<file path="src/rtl/apple_iie_keyboard_encoder.sv">
// Apple IIe keyboard matrix encoder: column scan, per-scan hit capture, debounce,
// 2-key rollover and auto-repeat, producing a matrix position code and key strobe.
module apple_iie_keyboard_encoder #(
  parameter int unsigned SCAN_DIV       = 16,
  parameter int unsigned DEBOUNCE_SCANS = 32,
  parameter int unsigned REPEAT_DELAY   = 3400,
  parameter int unsigned REPEAT_RATE    = 427
) (
  input  logic       clk_phi_0,
  input  logic       reset_n,
  output logic [9:0] x_n,
  input  logic [7:0] y_n,
  input  logic       shift_n,
  input  logic       ctrl_n,
  output logic [6:0] key_code,
  output logic       key_shift,
  output logic       key_ctrl,
  output logic       kstrb,
  output logic       akd
);
  localparam int unsigned NUM_COLS = 10;
  localparam int unsigned DIV_W    = $clog2(SCAN_DIV);
  localparam int unsigned DEB_W    = $clog2(DEBOUNCE_SCANS + 1);
  localparam int unsigned RPT_W    = 12;

  typedef enum logic [1:0] {IDLE, DEBOUNCE, HELD, REPEAT} state_t;

  state_t           state, state_next;
  logic [DIV_W-1:0] div;
  logic [3:0]       col, col_next;
  logic             sample_c, scan_done_c;

  logic [6:0]       cand, cand_next;
  logic [DEB_W-1:0] deb, deb_next, deb_inc;
  logic [RPT_W-1:0] rpt, rpt_next, rpt_inc;
  logic [6:0]       code_next;
  logic             shift_next, ctrl_next, kstrb_next, akd_next, accept;

  logic             found_any, found_any_c;
  logic [6:0]       first_code, first_code_c;
  logic             locked_seen, locked_seen_c;
  logic             cand_seen, cand_seen_c;
  logic             other_found, other_found_c;
  logic [6:0]       other_code, other_code_c;
  logic [7:0]       hits_c, locked_mask_c, other_hits_c;

  function automatic logic [2:0] lowest_row(input logic [7:0] hits);
    lowest_row = 3'd0;
    for (int r = 7; r >= 0; r--) begin
      if (hits[r]) lowest_row = 3'(r);
    end
  endfunction

  // Scan timing: y_n is only trusted in the last cycle of each column slot
  assign sample_c    = (div == DIV_W'(SCAN_DIV - 1));
  assign scan_done_c = sample_c && (col == 4'(NUM_COLS - 1));
  assign col_next    = sample_c ? ((col == 4'(NUM_COLS - 1)) ? 4'd0 : col + 4'd1) : col;

  // Per-scan hit accumulation, folding in the current sample
  assign hits_c        = ~y_n;
  assign locked_mask_c = (col == key_code[6:3]) ? (8'd1 << key_code[2:0]) : 8'd0;
  assign other_hits_c  = hits_c & ~locked_mask_c;

  assign found_any_c   = found_any | (sample_c & (|hits_c));
  assign first_code_c  = (!found_any && sample_c && (|hits_c)) ? {col, lowest_row(hits_c)}
                                                                : first_code;
  assign locked_seen_c = locked_seen | (sample_c & (|(hits_c & locked_mask_c)));
  assign cand_seen_c   = cand_seen | (sample_c && (col == cand[6:3]) && hits_c[cand[2:0]]);
  assign other_found_c = other_found | (sample_c & (|other_hits_c));
  assign other_code_c  = (!other_found && sample_c && (|other_hits_c))
                           ? {col, lowest_row(other_hits_c)} : other_code;

  assign deb_inc = (deb == DEB_W'(DEBOUNCE_SCANS)) ? deb : deb + DEB_W'(1);
  assign rpt_inc = (&rpt) ? rpt : rpt + RPT_W'(1);

  always_ff @(posedge clk_phi_0 or negedge reset_n) begin
    if (!reset_n) begin
      div         <= '0;
      col         <= '0;
      x_n         <= 10'h3FF;
      found_any   <= 1'b0;
      first_code  <= '0;
      locked_seen <= 1'b0;
      cand_seen   <= 1'b0;
      other_found <= 1'b0;
      other_code  <= '0;
    end else begin
      div <= sample_c ? '0 : div + DIV_W'(1);
      col <= col_next;
      x_n <= ~(10'd1 << col_next);
      if (scan_done_c) begin
        found_any   <= 1'b0;
        first_code  <= '0;
        locked_seen <= 1'b0;
        cand_seen   <= 1'b0;
        other_found <= 1'b0;
        other_code  <= '0;
      end else begin
        found_any   <= found_any_c;
        first_code  <= first_code_c;
        locked_seen <= locked_seen_c;
        cand_seen   <= cand_seen_c;
        other_found <= other_found_c;
        other_code  <= other_code_c;
      end
    end
  end

  always_ff @(posedge clk_phi_0 or negedge reset_n) begin
    if (!reset_n) begin
      state     <= IDLE;
      cand      <= '0;
      deb       <= '0;
      rpt       <= '0;
      key_code  <= '0;
      key_shift <= 1'b0;
      key_ctrl  <= 1'b0;
      kstrb     <= 1'b0;
      akd       <= 1'b0;
    end else begin
      state     <= state_next;
      cand      <= cand_next;
      deb       <= deb_next;
      rpt       <= rpt_next;
      key_code  <= code_next;
      key_shift <= shift_next;
      key_ctrl  <= ctrl_next;
      kstrb     <= kstrb_next;
      akd       <= akd_next;
    end
  end

  // Key FSM, advanced once per full scan; release of the locked key beats rollover
  always_comb begin
    state_next = state;
    cand_next  = cand;
    deb_next   = deb;
    rpt_next   = rpt;
    code_next  = key_code;
    shift_next = key_shift;
    ctrl_next  = key_ctrl;
    kstrb_next = 1'b0;
    akd_next   = akd;
    accept     = 1'b0;
    if (scan_done_c) begin
      unique case (state)
        IDLE: begin
          if (found_any_c) begin
            cand_next  = first_code_c;
            deb_next   = DEB_W'(1);
            state_next = DEBOUNCE;
            accept     = (DEBOUNCE_SCANS == 1);
          end
        end
        DEBOUNCE: begin
          if (cand_seen_c) begin
            deb_next = deb_inc;
            accept   = (deb_inc == DEB_W'(DEBOUNCE_SCANS));
          end else begin
            state_next = IDLE;
            akd_next   = 1'b0;
          end
        end
        HELD, REPEAT: begin
          if (!locked_seen_c) begin
            state_next = IDLE;
            akd_next   = 1'b0;
          end else if (other_found_c) begin
            cand_next  = other_code_c;
            deb_next   = DEB_W'(1);
            state_next = DEBOUNCE;
            accept     = (DEBOUNCE_SCANS == 1);
          end else begin
            rpt_next = rpt_inc;
            if (rpt_inc == ((state == HELD) ? RPT_W'(REPEAT_DELAY) : RPT_W'(REPEAT_RATE))) begin
              kstrb_next = 1'b1;
              rpt_next   = '0;
              state_next = REPEAT;
            end
          end
        end
        default: state_next = IDLE;
      endcase
      if (accept) begin
        code_next  = cand_next;
        shift_next = ~shift_n;
        ctrl_next  = ~ctrl_n;
        kstrb_next = 1'b1;
        akd_next   = 1'b1;
        rpt_next   = '0;
        state_next = HELD;
      end
    end
  end

endmodule
</file>
<file path="config.mk">
export PLATFORM = ihp-sg13g2
export DESIGN_NAME = apple_iie_keyboard_encoder
export DESIGN_NICKNAME = d
export VERILOG_FILES = /design/src/rtl/apple_iie_keyboard_encoder.sv
export SDC_FILE = /design/constraint.sdc
export NUM_CORES = 1
export LEC_CHECK = 0
export BUFFER_PORTS_ARGS = -buffer_cell sg13g2_buf_4
export CAP_MARGIN = 25
export CORE_MARGIN = 22
export CORE_UTILIZATION = 60
export DETAILED_ROUTE_END_ITERATION = 10
export GPL_TIMING_DRIVEN = 0
export HOLD_SLACK_MARGIN = 0.03
export PLACE_DENSITY = 0.82
export SLEW_MARGIN = 30
export SYNTH_ARGS = -nofsm -noshare
export SYNTH_HDL_FRONTEND = slang
export SYNTH_SLANG_ARGS = --single-unit
</file>
<file path="constraint.sdc">
create_clock -name clk_phi_0 -period 2.12 [get_ports clk_phi_0]
set_input_delay 0.424 -clock clk_phi_0 [delete_from_list [all_inputs] [get_ports clk_phi_0]]
set_output_delay 0.424 -clock clk_phi_0 [all_outputs]
set_load 0.05 [all_outputs]
</file>
==> impl_metrics.toml <==
[placement]
dp_hpwl_um = 10700
place_area_um2 = 8360
place_inst = 549
io_buffer_count = 30
place.gp.congestion = 0.484

[route]
drt_iter0_drc = 245
route.metal4.wl_um = 811
drt-total-wl_um = 14300
antenna_left = 0
via_per_inst = 6.43
wl_per_cell_um = 24.5
wl_metal2_um = 7470
route.metal3.wl_um = 6030
drc = 0
num_vias = 3753
route.top_layer_used = "Metal4"
dr.pass1.iters = 4

[clock_network]
htree_levels = 4
clock_latency_ns = 0.33
cts.sinks = 74
cts_buffers = 17
cts_root_buf = "buf_4"
cts_buffer_depth = 2
clk_pin_slew_worst_paths_ns = 0.03
cts_tree = "done"

[yosys]
yosysMostFrequentCell = "dfrbpq_1"
ys_warn_count = 1
synth_area_leader_cell = "dfrbpq_1"
syn-cell-area_um2 = 7690
ys_types = 31
synth_top_area_share = 0.471
synth_area_leaders = "dfrbpq_1, o21ai_1, a21oi_1"
synth_nets = 499
seq_area_frac_synth = 0.471
synth_common_cells = "dfrbpq_1, o21ai_1, inv_1"
yosys_register_bits = 74
synth_flop_cell = "dfrbpq_1"
avgSynthCellArea_um2 = 15.8
synthCells = 487

[layout]
num_antenna_cells = 0
layout-drive-gt1-share = 0.152
nets = 592
final_cells = 584
nFillCells = 552
utilization = 0.723
area_growth_pct = 16.2
design_area_um2 = 8940

[sta]
post-route-min-period_ns = 2.02
layout_worst_path_cycle_share = 0.953
max_freq_mhz = 495
clock_skew_ns = 0.00876
slew_headroom = 0.860
tns_ns = 0
drv_slew = 0
drv_fanout = 1
worst_pin_slew_ns = 0.351
setup_viol = 0
hold_viol = 0

[global_routing]
grt_max_degree = 17
grt_pass1_vias = 3681
grt_pass1_wl_um = 22900
antenna_found_initial = 0
grt_overflow = 0
globalRouteTotalUtil = 0.0809

[die]
rows = 29
taps = 0
io_pins = 33
die_y_um = 157
die_area_um2 = 24700
fp.dieW_um = 157
start_util = 0.622
core_area_um2 = 12400

[outcome]
violations = "max-fanout violations"
status = "finished with violations"

[setup_path]
critPathMaxFanout = 8
crit_arrival_ns = 2.24
end_kind = "flip-flop"
cp.buffers_inverters = 6
slowest_stage = "dfrbpq_1"
crit_required_ns = 2.34
cp_common_cell = "buf_2"
cp.depth = 14
cp_top_family = "buffers and inverters"
critPathKind = "flip-flop to flip-flop"
worstRegToRegCells = 14
max_stage_delay_ns = 0.21
critPathLaunchType = "flip-flop"
cp_cell_sequence = "buf_16 -> xnor2_1 -> and4_1 -> buf_8 -> buf_4 -> a21oi_2 -> nor4_2 -> buf_2 -> a21oi_1 -> a221oi_1 -> buf_2 -> buf_2 -> a21o_1 -> a21o_1"

[power_and_ir_drop]
power_frac_comb = 0.026
ir_drop_mv = 4.94
switching_share = 0.146
power.density_nw_per_um2 = 323
clkPwrFrac = 0.329
seq_power_share = 0.645
power_mw = 2.89
intPower_mw = 2.46
p_sw_mw = 0.422
p_leak_nw = 272

[worst_hold_path]
min_path_type = "primary input to flip-flop"
holdPathStages = 2

[job]
cap_violations = 0
-- area by class of cell --
class | count | area, um^2 | area share
plain buffers | 33 | 325 | 0.0363
clock buffers | 17 | 392 | 0.0438
clock inverters | 6 | 32.7 | 0.00365
inverters | 37 | 201 | 0.0225
multi-input cells | 343 | 3570 | 0.399
flip-flops and latches | 74 | 3630 | 0.405
repair buffers | 74 | 795 | 0.0889
-- path summary, 6_finish.rpt --
kind	from	endpoint	slack [ns]
max	col[0]	deb[3]	0.10
min	shift_n	key_shift	0.24
max reg2reg	col[0]	deb[3]	0.10
min reg2reg	key_shift	key_shift	0.31
max in group asynchronous	reset_n	state[1]	1.14
min in group asynchronous	reset_n	x_n[6]	0.44
-- cells in the final DEF, fill, tap and decap left out, drive strengths merged --
master / count
buf: 124
dfrbpq: 74
o21ai: 53
inv: 43
a21oi: 40
nor2: 36
nand2: 35
and2: 25
nor3: 18
nand3: 16
nand2b: 15
mux2: 15
nor4: 13
nor2b: 11
nand4: 9
a21o: 9
xnor2: 8
a22oi: 6
or2: 6
a221oi: 6
nand3b: 5
xor2: 5
or4: 4
and4: 3
mux4: 3
and3: 2
-- kinds of logic after synthesis --
logic type / share of synthesized area
AOI/OAI and AO/OA: 0.150
xor gates and xnor gates: 0.0245
DFF: 0.471
buffers and inverters: 0.0682
and+or+nand+nor: 0.236
muxes: 0.0502
-- worst reg2reg max path: cells and delay by family, from the launching register on --
family,cells,stage delay [ns]
and+or+nand+nor,2,0.40
AOI/OAI and AO/OA,5,0.52
buffers and inverters,6,0.69
DFF,1,0.21
xor gates and xnor gates,1,0.10
-- timing repair --
action                                  in CTS  in global routing
resized for setup                            6                 12
hold buffers                                 0                  0
setup buffers                                6                  6
pin swaps                                    3                  4
endpoints found under the setup margin      22                 31
-- through the flow --
stage               setup WS (ns)  hold slack [ns]
global placement           -0.113            0.280
finish                      0.101            0.239
CTS                        0.0103            0.229
global route             -0.00610            0.231
floorplan                   0.275            0.269
detailed placement         -0.236            0.298
-- sequential cells by signal (all words and copies together) (netlist names) --
register and count:
akd 1, cand 7, cand_seen 1, col 4, deb 6, div 4, first_code 7, found_any 1
key_code 7, key_ctrl 1, key_shift 1, kstrb 1, locked_seen 1, other_code 7, other_found 1, rpt 12
state 2, x_n 10
-- power groups by stage --
| stage | Clock, mW | Combinational (mW) | Sequential [mW] |
|---|---|---|---|
| floorplan | 0 | 0.0260 | 1.88 |
| global placement | 0 | 0.0666 | 1.88 |
| detailed placement | 0 | 0.0740 | 1.88 |
| CTS | 0.965 | 0.0751 | 1.86 |
| global route | 1.02 | 0.0837 | 1.86 |
| finish | 0.949 | 0.0757 | 1.86 |
-- per-layer routing --
metal	vias up	GRT usage
Metal3	135	0.122
Metal2	1696	0.212
Metal1	1922	-
Metal5	-	0
Metal4	0	0.000948
(Power assumes the default switching activity.)
